**src/rtl/exec_control.sv**
```systemverilog
// Execution control FSM: latches one instruction, drives ALU decode strobes for one cycle,
// updates carry/borrow flags, and performs an optional register writeback.
module exec_control (
    input  logic        clk_pi,
    input  logic        reset_pi,
    input  logic        instr_valid_pi,
    input  logic [15:0] instr_pi,
    output logic        instr_ready_po,
    output logic        arith_2op_po,
    output logic        arith_1op_po,
    output logic        addi_po,
    output logic        subi_po,
    output logic        load_or_store_po,
    output logic        stc_cmd_po,
    output logic        stb_cmd_po,
    output logic [2:0]  alu_func_po,
    output logic [5:0]  immediate_po,
    output logic [2:0]  reg1_addr_po,
    output logic [2:0]  reg2_addr_po,
    output logic [2:0]  wb_addr_po,
    input  logic [15:0] alu_result_pi,
    input  logic        carry_out_pi,
    input  logic        borrow_out_pi,
    input  logic [15:0] mem_rdata_pi,
    output logic        mem_we_po,
    output logic        wb_en_po,
    output logic [15:0] wb_data_po,
    output logic        carry_flag_po,
    output logic        borrow_flag_po,
    output logic        halted_po
);

    typedef enum logic [1:0] {FETCH, EXECUTE, WRITEBACK, HALTED} state_t;

    localparam logic [3:0]  OP_ARITH2  = 4'b0001;
    localparam logic [3:0]  OP_ARITH1  = 4'b0010;
    localparam logic [3:0]  OP_MOVI    = 4'b0011;
    localparam logic [3:0]  OP_ADDI    = 4'b0100;
    localparam logic [3:0]  OP_SUBI    = 4'b0101;
    localparam logic [3:0]  OP_LOAD    = 4'b0110;
    localparam logic [3:0]  OP_STOR    = 4'b0111;
    localparam logic [3:0]  OP_CONTROL = 4'b1111;
    localparam logic [11:0] CTRL_STC   = 12'h001;
    localparam logic [11:0] CTRL_STB   = 12'h002;
    localparam logic [11:0] CTRL_RESET = 12'hAAA;
    localparam logic [11:0] CTRL_HALT  = 12'hFFF;

    state_t      state, state_next;
    logic [15:0] instr_q;
    logic [3:0]  op;
    logic [11:0] ctrl;
    logic        is_control, writes_back, flag_load, soft_reset, halt_cmd;

    assign op         = instr_q[15:12];
    assign ctrl       = instr_q[11:0];
    assign is_control = (op == OP_CONTROL);
    assign soft_reset = is_control && (ctrl == CTRL_RESET);
    assign halt_cmd   = is_control && (ctrl == CTRL_HALT);
    assign writes_back = (op >= OP_ARITH2) && (op <= OP_LOAD);
    // Branches, NOP, HALT and unknown codes leave the flags untouched.
    assign flag_load  = ((op >= OP_ARITH2) && (op <= OP_STOR)) ||
                        (is_control && ((ctrl == CTRL_STC) || (ctrl == CTRL_STB)));

    // Operand fields always come from the latch, never from the live instruction bus.
    assign alu_func_po  = instr_q[2:0];
    assign immediate_po = instr_q[5:0];
    assign reg1_addr_po = instr_q[8:6];
    assign reg2_addr_po = instr_q[5:3];
    assign wb_addr_po   = instr_q[11:9];

    // NOTE: every output of this block gets a default before the case so no latch is inferred.
    always_comb begin
        state_next       = state;
        instr_ready_po   = 1'b0;
        arith_2op_po     = 1'b0;
        arith_1op_po     = 1'b0;
        addi_po          = 1'b0;
        subi_po          = 1'b0;
        load_or_store_po = 1'b0;
        stc_cmd_po       = 1'b0;
        stb_cmd_po       = 1'b0;
        mem_we_po        = 1'b0;
        wb_en_po         = 1'b0;
        halted_po        = 1'b0;
        case (state)
            FETCH: begin
                instr_ready_po = 1'b1;
                if (instr_valid_pi) state_next = EXECUTE;
            end
            EXECUTE: begin
                arith_2op_po     = (op == OP_ARITH2);
                arith_1op_po     = (op == OP_ARITH1);
                addi_po          = (op == OP_ADDI);
                subi_po          = (op == OP_SUBI);
                load_or_store_po = (op == OP_LOAD) || (op == OP_STOR);
                stc_cmd_po       = is_control && (ctrl == CTRL_STC);
                stb_cmd_po       = is_control && (ctrl == CTRL_STB);
                mem_we_po        = (op == OP_STOR);
                if (writes_back)   state_next = WRITEBACK;
                else if (halt_cmd) state_next = HALTED;
                else               state_next = FETCH;
            end
            WRITEBACK: begin
                wb_en_po   = 1'b1;
                state_next = FETCH;
            end
            HALTED: begin
                halted_po = 1'b1;
            end
            default: state_next = FETCH;
        endcase
    end

    // NOTE: sequential state uses non-blocking assignments so all registers update from pre-edge values.
    always_ff @(posedge clk_pi or posedge reset_pi) begin
        if (reset_pi) begin
            state          <= FETCH;
            instr_q        <= '0;
            carry_flag_po  <= 1'b0;
            borrow_flag_po <= 1'b0;
            wb_data_po     <= '0;
        end else begin
            state <= state_next;
            if (state == FETCH && instr_valid_pi) instr_q <= instr_pi;
            if (state == EXECUTE) begin
                if (soft_reset) begin
                    carry_flag_po  <= 1'b0;
                    borrow_flag_po <= 1'b0;
                end else if (flag_load) begin
                    carry_flag_po  <= carry_out_pi;
                    borrow_flag_po <= borrow_out_pi;
                end
                if (op == OP_LOAD)      wb_data_po <= mem_rdata_pi;
                else if (op == OP_MOVI) wb_data_po <= {10'b0, instr_q[5:0]};
                else                    wb_data_po <= alu_result_pi;
            end
        end
    end

endmodule

```
**config.mk**
```make
export PLATFORM = ihp-sg13g2
export DESIGN_NAME = exec_control
export DESIGN_NICKNAME = d
export VERILOG_FILES = /design/src/rtl/exec_control.sv
export SDC_FILE = /design/constraint.sdc
export NUM_CORES = 1
export LEC_CHECK = 0
export BUFFER_PORTS_ARGS = -buffer_cell sg13g2_buf_2
export CORE_MARGIN = 20
export CORE_UTILIZATION = 40
export CTS_BUF_LIST = sg13g2_buf_4 sg13g2_buf_8 sg13g2_buf_16
export CTS_CLUSTER_SIZE = 5
export DETAILED_ROUTE_END_ITERATION = 8
export GPL_ROUTABILITY_DRIVEN = 0
export PLACE_DENSITY = 0.67
export SETUP_SLACK_MARGIN = 0.15
export SLEW_MARGIN = 15
export SYNTH_ARGS = -nofsm -noshare
export SYNTH_HDL_FRONTEND = slang
export SYNTH_SLANG_ARGS = --single-unit
```
**constraint.sdc**
```tcl
create_clock -name clk_pi -period 2.5 [get_ports clk_pi]
set_input_delay 0.5 -clock clk_pi [delete_from_list [all_inputs] [get_ports clk_pi]]
set_output_delay 0.5 -clock clk_pi [all_outputs]
set_load 0.005 [all_outputs]
```
==> metrics.md, run 1 <==
| Metric | Value |
|---|---|
| Unrepaired setup endpoints after global routing | `no` |
| Register clock-pin slew on the reported worst setup and hold paths | `0.04 ns` |
| Initial antenna violation count | `0` |
| Tcrit/Tclk final | `0.6709` |
| DRT antenna net count | `0` |
| Syn Area/Cell | `17.20 µm²` |
| CP Max Fanout | `8` |
| Max Slew Vio Count | `0` |
| Initial Util | `0.4252` |
| Final setup fails | `0` |
| Sequential area share after synthesis | `0.5204` |
| Mapped Area | `~0.0034 mm²` |
| Overall Global Routing Usage | `0.06086` |
| Area occupied by multi-input gates | `0.001352 mm²` |
| FF+latch area | `0.001764 mm²` |
| H-tree Lvls | `3` |
| Largest net degree at the start of global routing | `9` |
| Power Density | `538.4 mW/mm²` |
| CTS Sinks | `36` |
| Worst Skew | `0.005720 ns` |
| P&R area growth vs syn | `27.68%` |
| Number of vias per cell | `5.428` |
| Hold Vio Cnt, Final | `0` |
| Row count | `23` |
| Commonest non-fill, non-tap cell in the layout | `buf_2` |
| Clock latency on the worst-skew pair | `about 0.23 ns` |
| Port Buffers | `99` |
| Post-synthesis cell type count | `25` |
| Hold buffers post-CTS | `0` |
| Io pins | `100` |
| Slew HR | `0.9116` |
| Vias in the first global route | `roughly 1700` |
| Tap Cells | `0` |
| Worst EP arrival | `1.18 ns` |
| CP Launch Type | `flip-flop` |
| Filler cells | `467` |
| Critical Path End Type | `primary output` |
| Post-cts sizing count | `0` |
| Die height | `132.1 µm` |
| Drt wl/cell | `26.40 µm` |
| Hold Slack | `0.2842 ns` |
| TritonRoute pass-1 iters | `4` |
| Root buffer selected by CTS | `buf_4` |
| Total power | `0.002330 W` |
| Core Footprint | `0.007971 mm²` |
| Critical path type | `reg2out` |
| GRT overflow | `0` |
| Post-Synthesis Cells | `197` |
| # DRC | `0` |
| Static Leak | `250.8 nW` |
| First-pass GRT wire length | `11.20 mm` |
| Synth Flop Type | `dfrbpq_1` |
| Vias | `1612` |
| Max clock buf depth | `2` |
| Die area | `0.01744 mm²` |
| Max-cap violations | `0` |
| Fmax | `0.5963 GHz` |
| Antenna diode count | `0` |
| Syn_nets | `250` |
| Setup_tns | `0 ns` |
| Final #Nets | `about 350` |
| Worst hold path type | `reg2reg` |
| Status | `finished clean` |
| Proportion of layout cells with a drive suffix above 1 | `0.3737` |
| Most frequent cells in the layout | `buf_2, dfrbpq_1, o21ai_1` |
| Die Width | `132.1 µm` |
| Initial DRC Count | `63` |
| Fin crit period | `1.677 ns` |
| Total Wirelength | `a little under 8 mm` |
| Yosys reg bits | `36` |
| Worst EP required | `2.00 ns` |
| Synthesis Warnings | `1` |
| Tightest Pin Transition | `0.2215 ns` |
| CTS tree | `done` |
| CTS buffer count | `9` |
| Post-CTS Setup Bufs | `0` |
| HPWL after DPL | `6.622 mm` |
| Pins over their fanout limit | `0` |
| Worst vdd ir | `0.003407 V` |
==> kinds of logic after synthesis <==
| group | Yosys count | synth area share |
|---|---|---|
| and+or+nand+nor | 63 | 0.1660 |
| buffers and inverters | 36 | 0.08084 |
| AOI/OAI and AO/OA | 39 | 0.1107 |
| DFF | 36 | 0.5204 |
| muxes | 22 | 0.1178 |
| xor gates and xnor gates | 1 | 0.004283 |
==> state kept, by name (all words and copies together), names as in the netlist <==
register / count
state: 2
borrow_flag_po: 1
instr_q: 16
carry_flag_po: 1
wb_data_po: 16
==> path summary, 6_finish.rpt <==
check / slack (ns) / depth (start not counted) / startpoint / endpoint
worst max-delay path: 0.82 / 5 / instr_q[12]$_DFFE_PP0P_ / stc_cmd_po
worst min-delay path: 0.28 / 2 / wb_data_po[3]$_DFFE_PP0P_ / wb_data_po[3]$_DFFE_PP0P_
worst max register to register: 1.27 / 6 / instr_q[13]$_DFFE_PP0P_ / wb_data_po[13]$_DFFE_PP0P_
worst min register to register: 0.28 / 2 / wb_data_po[3]$_DFFE_PP0P_ / wb_data_po[3]$_DFFE_PP0P_
max in group asynchronous: 1.35 / 4 / reset_pi / instr_q[5]$_DFFE_PP0P_
min in group asynchronous: 0.63 / 2 / reset_pi / wb_data_po[15]$_DFFE_PP0P_
==> synth_stat cells (all sizes together), types with 2 or more instances <==
| library cell | count | share of area |
|---|---|---|
| inv | 8 | 0.013 |
| a22oi | 10 | 0.032 |
| buf | 28 | 0.067 |
| nor2b | 2 | 0.0054 |
| o21ai | 26 | 0.070 |
| nor2 | 4 | 0.0096 |
| dfrbpq | 36 | 0.52 |
| nand3 | 3 | 0.0080 |
| mux2 | 22 | 0.12 |
| nand4 | 3 | 0.0096 |
| nor4 | 3 | 0.0096 |
| a21oi | 2 | 0.0054 |
| nor3 | 10 | 0.029 |
| or4 | 3 | 0.013 |
| nand2b | 11 | 0.029 |
| nand2 | 22 | 0.047 |
==> final cells by class <==
cell class,instances,area share
inverters,8,0.01048
multi-input cells,125,0.3124
clock buffers,9,0.03019
repair buffers,115,0.2344
flip-flops and latches,36,0.4075
clock inverters,4,0.005031
==> routing by layer <==
layer | global-route usage | wire length, µm | share of wire
Metal5 | 0 | 0 | 0
Metal4 | 0 | 0 | 0
Metal3 | 0.1064 | 4001 | 0.51
Metal2 | 0.1409 | 3839 | 0.49
==> worst max-delay path, cell delays in order, from the launching register on <==
cell and delay, ns:
dfrbpq_1 0.26, nand4_1 0.19, nor3_2 0.18, nand2_1 0.10, nor3_1 0.12, buf_2 0.11
==> power by group <==
part	total, W	switching, W	internal, W
clock	0.000268	0.000132	0.000136
sequential	0.00133	0.000166	0.00116
combinational	0.000732	0.000341	0.000392
==> metrics by stage <==
stage / cell area (µm²) / setup slack, ns / util / cells
CTS: 4327 / 0.8164 / 0.5429 / 297
finish: 4327 / 0.8229 / 0.5429 / 297
global route: 4327 / 0.7067 / 0.5429 / 297
floorplan: 3389 / 1.167 / - / 197
detailed placement: 4175 / 1.066 / 0.5238 / 284
global placement: 4175 / 1.121 / 0.5238 / 284
No activity file was read; power rests on OpenSTA's default activity.
==> run 2, diff against run 1 <==
==> constraint.sdc (replaced) <==
create_clock -name clk_pi -period 1.6 [get_ports clk_pi]
set_input_delay 0.32 -clock clk_pi [delete_from_list [all_inputs] [get_ports clk_pi]]
set_output_delay 0.32 -clock clk_pi [all_outputs]
set_load 0.005 [all_outputs]
==> metrics.md, run 2 (synthesized netlist as in run 1, its figures left out) <==
| Metric | Value |
|---|---|
| Proportion of layout cells with a drive suffix above 1 | `0.4112 (was 0.3737)` |
| Port Buffers | `99 (unchanged)` |
| Metal2 wire length | `4.123 mm (was 3.839 mm)` |
| Overall Global Routing Usage | `0.06283 (was 0.06086)` |
| CP bufs+invs | `1 (unchanged)` |
| Initial DRC Count | `71 (was 63)` |
| Setup_tns | `0 ns (unchanged)` |
| Fmax | `0.7169 GHz` |
| Final #Nets | `355 (was 348)` |
| Number of vias per cell | `5.332 (was 5.428)` |
| # DRC | `0 (unchanged)` |
| Pre-CTS setup slack | `0.3549 ns (was 1.066 ns)` |
| CTS Sinks | `36 (unchanged)` |
| Clock latency on the worst-skew pair | `0.22 ns (was 0.23 ns)` |
| Final instance area | `0.004416 mm² (was 0.004327 mm²)` |
| Unrepaired setup endpoints after global routing | `no (unchanged)` |
| GRT overflow | `0 (unchanged)` |
| Slew HR | `0.9030 (was 0.9116)` |
| Final setup fails | `0 (unchanged)` |
| Metal4 wire length | `71 µm (was 0 µm)` |
| Crit path cell chain | `nand4_1 -> nor3_2 -> nand2_2 -> nor3_1 -> buf_2 (was nand4_1 -> nor3_2 -> nand2_1 -> nor3_1 -> buf_2)` |
| Worst EP arrival | `1.07 ns (was 1.18 ns)` |
| R2R Setup Slk | `0.39 ns (was 1.27 ns)` |
| Max clock buf depth | `2 (unchanged)` |
| Fin crit period | `about 1.4 ns` |
| Io pins | `100 (unchanged)` |
| Status | `finished clean (unchanged)` |
| TritonRoute pass-1 iters | `4 (unchanged)` |
| H-tree Lvls | `3 (unchanged)` |
| Largest stage delay on the critical path | `0.23 ns (was 0.26 ns)` |
| Pins over their fanout limit | `0 (unchanged)` |
| CP max stage cell | `dfrbpq_2 (was dfrbpq_1)` |
| Die area | `0.01744 mm² (unchanged)` |
| HPWL after DPL | `6.687 mm (was 6.622 mm)` |
| Metal3 WL post-DR | `3.888 mm (was 4.001 mm)` |
| Top Registers | `instr_q: 16 flops, wb_data_po: 16 flops, state: 2 flops (unchanged)` |
| Max Slew Vio Count | `0 (unchanged)` |
| CTS tree | `done (unchanged)` |
| Hold buffers post-CTS | `0 (unchanged)` |
| Max-cap violations | `0 (unchanged)` |
| Vias in the first global route | `1659 (was 1670)` |
| Tap Cells | `0 (unchanged)` |
| Critical path type | `reg2out (unchanged)` |
| CTS buffer count | `9 (unchanged)` |
| Largest net degree at the start of global routing | `9 (unchanged)` |
| Root buffer selected by CTS | `buf_4 (unchanged)` |
| Register clock-pin slew on the reported worst setup and hold paths | `0.04 ns (about the same)` |
| DRT antenna net count | `0 (unchanged)` |
| Worst EP required | `1.28 ns (was 2.00 ns)` |
| Core Footprint | `0.007971 mm² (unchanged)` |
| First-pass GRT wire length | `11.53 mm (was 11.20 mm)` |
| Commonest non-fill, non-tap cell in the layout | `buf_2 (unchanged)` |
| Initial antenna violation count | `0 (unchanged)` |
| Initial Util | `0.4252 (unchanged)` |
| Delay-heaviest family, CP | `simple AND/OR/NAND/NOR gates (unchanged)` |
| P&R area growth vs syn | `30.30% (was 27.68%)` |
| Critical Path End Type | `primary output (unchanged)` |
| Power Density | `836.5 mW/mm² (was 538.4 mW/mm²)` |
| Total Wirelength | `8.084 mm (was 7.841 mm)` |
| CP Launch Type | `flip-flop (unchanged)` |
| Row count | `23 (unchanged)` |
| Tightest Pin Transition | `0.2432 ns (was 0.2215 ns)` |
| Final worst setup slack | `0.2052 ns (was 0.8229 ns)` |
| Post-DP Area | `0.004188 mm² (was 0.004175 mm²)` |
| Vias | `1621 (was 1612)` |
| Drt wl/cell | `26.59 µm (was 26.40 µm)` |
| Static Leak | `247.3 nW (was 250.8 nW)` |
| Most frequent cells in the layout | `buf_2, dfrbpq_1, o21ai_1 (unchanged)` |
| Tcrit/Tclk final | `0.8718` |
| Worst vdd ir | `0.007111 V (was 0.003407 V)` |
| CP Max Fanout | `7 (was 8)` |
| Filler cells | `464 (was 467)` |
| Antenna diode count | `0 (unchanged)` |
| Worst Skew | `0.002211 ns (was 0.005720 ns)` |
| Die Width | `132.1 µm (unchanged)` |
| Worst hold path type | `in2reg (was reg2reg)` |
| Hold Vio Cnt, Final | `0 (unchanged)` |
| Die height | `132.1 µm (unchanged)` |
==> run 2: layout make-up <==
class	instances	area, µm²	share of cell area
clock buffer	9	130.6	0.02958
clock inverter	4	21.77	0.004930
inverter	8	45.36	0.01027
multi-input combinational	125	1370	0.3102
sequential	36	1778	0.4026
timing repair buffer	122	1071	0.2424
==> run 2: repair_timing <==
item,in CTS,in global routing
setup buffers,5,1
setup endpoints to repair,2,3
pin swaps,2,2
endpoints found under the hold margin,0,0
resized for setup,0,11
==> run 2: worst paths after layout <==
kind                                           startpoint                   endpoint  depth (start not counted)
worst min-delay path                         carry_out_pi  carry_flag_po$_DFFE_PP0P_                          3
worst min register to register  wb_data_po[5]$_DFFE_PP0P_  wb_data_po[5]$_DFFE_PP0P_                          2
max in group asynchronous                        reset_pi     instr_q[1]$_DFFE_PP0P_                          4
worst max-delay path              instr_q[13]$_DFFE_PP0P_                 stc_cmd_po                          5
worst max register to register    instr_q[13]$_DFFE_PP0P_  carry_flag_po$_DFFE_PP0P_                          7
min in group asynchronous                        reset_pi    instr_q[12]$_DFFE_PP0P_                          2
==> run 2: worst register-to-register path, stage delays in order, from the launching register on <==
cell and delay (ns):
dfrbpq_2 0.23, nand4_1 0.19, nor3_2 0.15, buf_1 0.10, buf_1 0.09, nand3_1 0.09
o21ai_1 0.17, o21ai_1 0.08
==> run 2: per-stage QoR <==
step / utilization / hold WS, ns / cells / power [W]
floorplan: - / 0.2700 / 197 / 0.002759
global route: 0.5541 / 0.2419 / 304 / 0.003928
CTS: 0.5491 / 0.2475 / 303 / 0.003703
finish: 0.5541 / 0.2590 / 304 / 0.003694
detailed placement: 0.5254 / 0.2764 / 285 / 0.003260
global placement: 0.5254 / 0.2702 / 285 / 0.003242
==> run 2: power by group <==
part	internal, W	switching [W]
clock	0.000213	0.000203
sequential	0.00184	0.000264
combinational	0.000627	0.000550
total	0.00268	0.00102
==> run 2: metal layers <==
metal | GRT usage | part of all wire
Metal2 | 0.1493 | 0.51
Metal3 | 0.1070 | 0.48
Metal4 | 0 | 0.0088
Metal5 | 0 | 0
==> run 3, diff against run 2 <==
--- a/config.mk
+++ b/config.mk
@@ -6,6 +6,7 @@
 export NUM_CORES = 1
 export LEC_CHECK = 0
 export BUFFER_PORTS_ARGS = -buffer_cell sg13g2_buf_2
+export CORE_ASPECT_RATIO = 0.7
 export CORE_MARGIN = 20
 export CORE_UTILIZATION = 40
 export CTS_BUF_LIST = sg13g2_buf_4 sg13g2_buf_8 sg13g2_buf_16
==> metrics.md, run 3 (synthesized netlist as in run 1, its figures left out) <==
| Metric | Value |
|---|---|
| GRT overflow | `0 (unchanged)` |
| CP max stage cell | `dfrbpq_2 (unchanged)` |
| Top Registers | `instr_q: 16 flops, wb_data_po: 16 flops, state: 2 flops (unchanged)` |
| Unrepaired setup endpoints after global routing | `yes (was no)` |
| Fmax | `0.7055 GHz (was 0.7169 GHz)` |
| Tightest Pin Transition | `0.3340 ns (was 0.2432 ns)` |
| Final worst setup slack | `0.1825 ns (was 0.2052 ns)` |
| Power Density | `823.9 mW/mm² (was 836.5 mW/mm²)` |
| Net Sw Frac | `0.2805 (was 0.2751)` |
| Total Wirelength | `8.708 mm (was 8.084 mm)` |
| Initial antenna violation count | `0 (unchanged)` |
| FF+latch area | `0.001774 mm² (was 0.001778 mm²)` |
| P&R area growth vs syn | `35.81% (was 30.30%)` |
| Port Buffers | `99 (unchanged)` |
| Die area | `0.01755 mm² (was 0.01744 mm²)` |
| First-pass GRT wire length | `12.65 mm (was 11.53 mm)` |
| R2R Setup Slk | `0.18 ns (was 0.39 ns)` |
| Final #Nets | `377 (was 355)` |
| Crit path cell chain | `nand4_1 -> buf_1 -> buf_1 -> buf_1 -> buf_1 -> buf_1 -> buf_1 -> buf_1 -> buf_2 -> buf_1 -> buf_1 -> nor3_2 -> a21oi_2 -> o21ai_1 (was nand4_1 -> nor3_2 -> nand2_2 -> nor3_1 -> buf_2)` |
| # DRC | `0 (unchanged)` |
| Max-cap violations | `0 (unchanged)` |
| Most frequent CP cell | `buf_1` |
| Worst EP required | `1.70 ns (was 1.28 ns)` |
| Worst Skew | `0.005387 ns (was 0.002211 ns)` |
| Clock latency on the worst-skew pair | `0.23 ns (was 0.22 ns)` |
| CTS Sinks | `36 (unchanged)` |
| Critical path type | `reg2reg (was reg2out)` |
| Placed cells | `288 (was 285)` |
| Delay-heaviest family, CP | `buffers and inverters (was simple AND/OR/NAND/NOR gates)` |
| Seq pwr share | `0.548 (was 0.569)` |
| Register clock-pin slew on the reported worst setup and hold paths | `0.04 ns (about the same)` |
| Worst vdd ir | `0.007679 V (was 0.007111 V)` |
| Switching pwr | `0.001064 W (was 0.001016 W)` |
| CP Launch Type | `flip-flop (unchanged)` |
| P_int | `0.002728 W (was 0.002678 W)` |
| Hold Vio Cnt, Final | `0 (unchanged)` |
| Pins over their fanout limit | `0 (unchanged)` |
| Vias in the first global route | `1819 (was 1659)` |
| Max clock buf depth | `2 (unchanged)` |
| Setup_tns | `0 ns (unchanged)` |
| Worst EP arrival | `1.52 ns (was 1.07 ns)` |
| Antenna diode count | `0 (unchanged)` |
| Vias | `1757 (was 1621)` |
| Proportion of layout cells with a drive suffix above 1 | `0.3896 (was 0.4112)` |
| CTS buffer count | `9 (unchanged)` |
| CTS tree | `done (unchanged)` |
| Filler cells | `455 (was 464)` |
| Core Footprint | `0.007860 mm² (was 0.007971 mm²)` |
| Initial Util | `0.4312 (was 0.4252)` |
| Row count | `19 (was 23)` |
| Clock power share | `0.111 (was 0.113)` |
| Slew HR | `0.8668 (was 0.9030)` |
| Io pins | `100 (unchanged)` |
| Initial DRC Count | `133 (was 71)` |
| CP bufs+invs | `10 (was 1)` |
| Tcrit/Tclk final | `0.8859 (was 0.8718)` |
| Drt wl/cell | `26.71 µm (was 26.59 µm)` |
| Root buffer selected by CTS | `buf_4 (unchanged)` |
| Most frequent cells in the layout | `buf_2, buf_1, dfrbpq_1 (was buf_2, dfrbpq_1, o21ai_1)` |
| Gate power share | `0.341 (was 0.319)` |
| Hold Crit Depth | `3 (unchanged)` |
| Hold buffers post-CTS | `0 (unchanged)` |
| TritonRoute pass-1 iters | `4 (unchanged)` |
| Area occupied by multi-input gates | `0.001403 mm² (was 0.001370 mm²)` |
| Status | `finished clean (unchanged)` |
| Pre-CTS setup slack | `0.3157 ns (was 0.3549 ns)` |
| Largest stage delay on the critical path | `0.21 ns (was 0.23 ns)` |
| Largest net degree at the start of global routing | `9 (unchanged)` |
| Commonest non-fill, non-tap cell in the layout | `buf_2 (unchanged)` |
| Overall Global Routing Usage | `0.06659 (was 0.06283)` |
| Max Slew Vio Count | `0 (unchanged)` |
| Die height | `117.0 µm (was 132.1 µm)` |
| Fin crit period | `1.418 ns (was 1.395 ns)` |
| Number of vias per cell | `5.390 (was 5.332)` |
| HPWL after DPL | `6.962 mm (was 6.687 mm)` |
| H-tree Lvls | `3 (unchanged)` |
| Worst hold path type | `in2reg (unchanged)` |
| Static Leak | `228.2 nW (was 247.3 nW)` |
| Die Width | `150.0 µm (was 132.1 µm)` |
| Final Non-Filler Cells | `326 (was 304)` |
| DRT antenna net count | `0 (unchanged)` |
| Register-to-Register Path Depth | `14 (was 7)` |
| Critical Path End Type | `flip-flop (was primary output)` |
| Tap Cells | `0 (unchanged)` |
| Final setup fails | `0 (unchanged)` |
| WP depth | `14 (was 5)` |
| CP Max Fanout | `5 (was 7)` |
-- run 3: cell types whose count changed in the layout (fill, tap and decap cells not counted), sizes merged --
cell / delta
buf: +22
-- run 3: timing repair --
item / in CTS / in global routing
endpoints found under the setup margin: 2 / 9
pin swaps: 2 / 3
setup buffers: 11 / 14
gates resized for setup: 5 / 10
hold endpoints to repair: 0 / 0
-- run 3: power by group through the flow --
| stage | logic [W] | registers, W | clock network [W] |
|---|---|---|---|
| finish | 0.00129 | 0.00208 | 0.000421 |
| global route | 0.00144 | 0.00213 | 0.000467 |
| CTS | 0.00120 | 0.00211 | 0.000431 |
| detailed placement | 0.00117 | 0.00211 | 0 |
| global placement | 0.00117 | 0.00209 | 0 |
| floorplan | 0.000734 | 0.00202 | 0 |
-- run 3: worst paths after layout --
check | startpoint | endpoint
min | borrow_out_pi | borrow_flag_po$_DFFE_PP0P_
max | instr_q[13]$_DFFE_PP0P_ | state[1]$_DFFE_PP0P_
max in group asynchronous | reset_pi | carry_flag_po$_DFFE_PP0P_
min reg2reg | wb_data_po[12]$_DFFE_PP0P_ | wb_data_po[12]$_DFFE_PP0P_
min in group asynchronous | reset_pi | wb_data_po[10]$_DFFE_PP0P_
max reg2reg | instr_q[13]$_DFFE_PP0P_ | state[1]$_DFFE_PP0P_
-- run 3: layout make-up --
type                       count  area share
multi-input combinational    125      0.3047
clock buffer                   9     0.02838
sequential                    36      0.3855
timing repair buffer         144      0.2669
inverter                       8    0.009854
clock inverter                 4    0.004730
-- run 3: stage by stage --
stage	cell area, µm²	utilization	power (W)	hold WS, ns
3_3_place_gp	4206	0.5351	0.003255	0.2713
3_5_place_dp	4206	0.5351	0.003276	0.2755
2_1_floorplan	3389	-	0.002759	0.2700
5_1_grt	4603	0.5856	0.004038	0.2427
6_report	4603	0.5856	0.003793	0.2622
4_1_cts	4447	0.5658	0.003736	0.2549
-- run 3: metal layers --
layer,GRT usage,up-vias,wire (µm)
Metal5,0,-,6
Metal4,0,2,113
Metal3,0.1147,27,4127
Metal2,0.1555,771,4460
Metal1,-,957,-
-- run 3: tightest hold or removal path: stages --
cell     delay [ns]
buf_2          0.06
nand2_1        0.03
o21ai_1        0.04
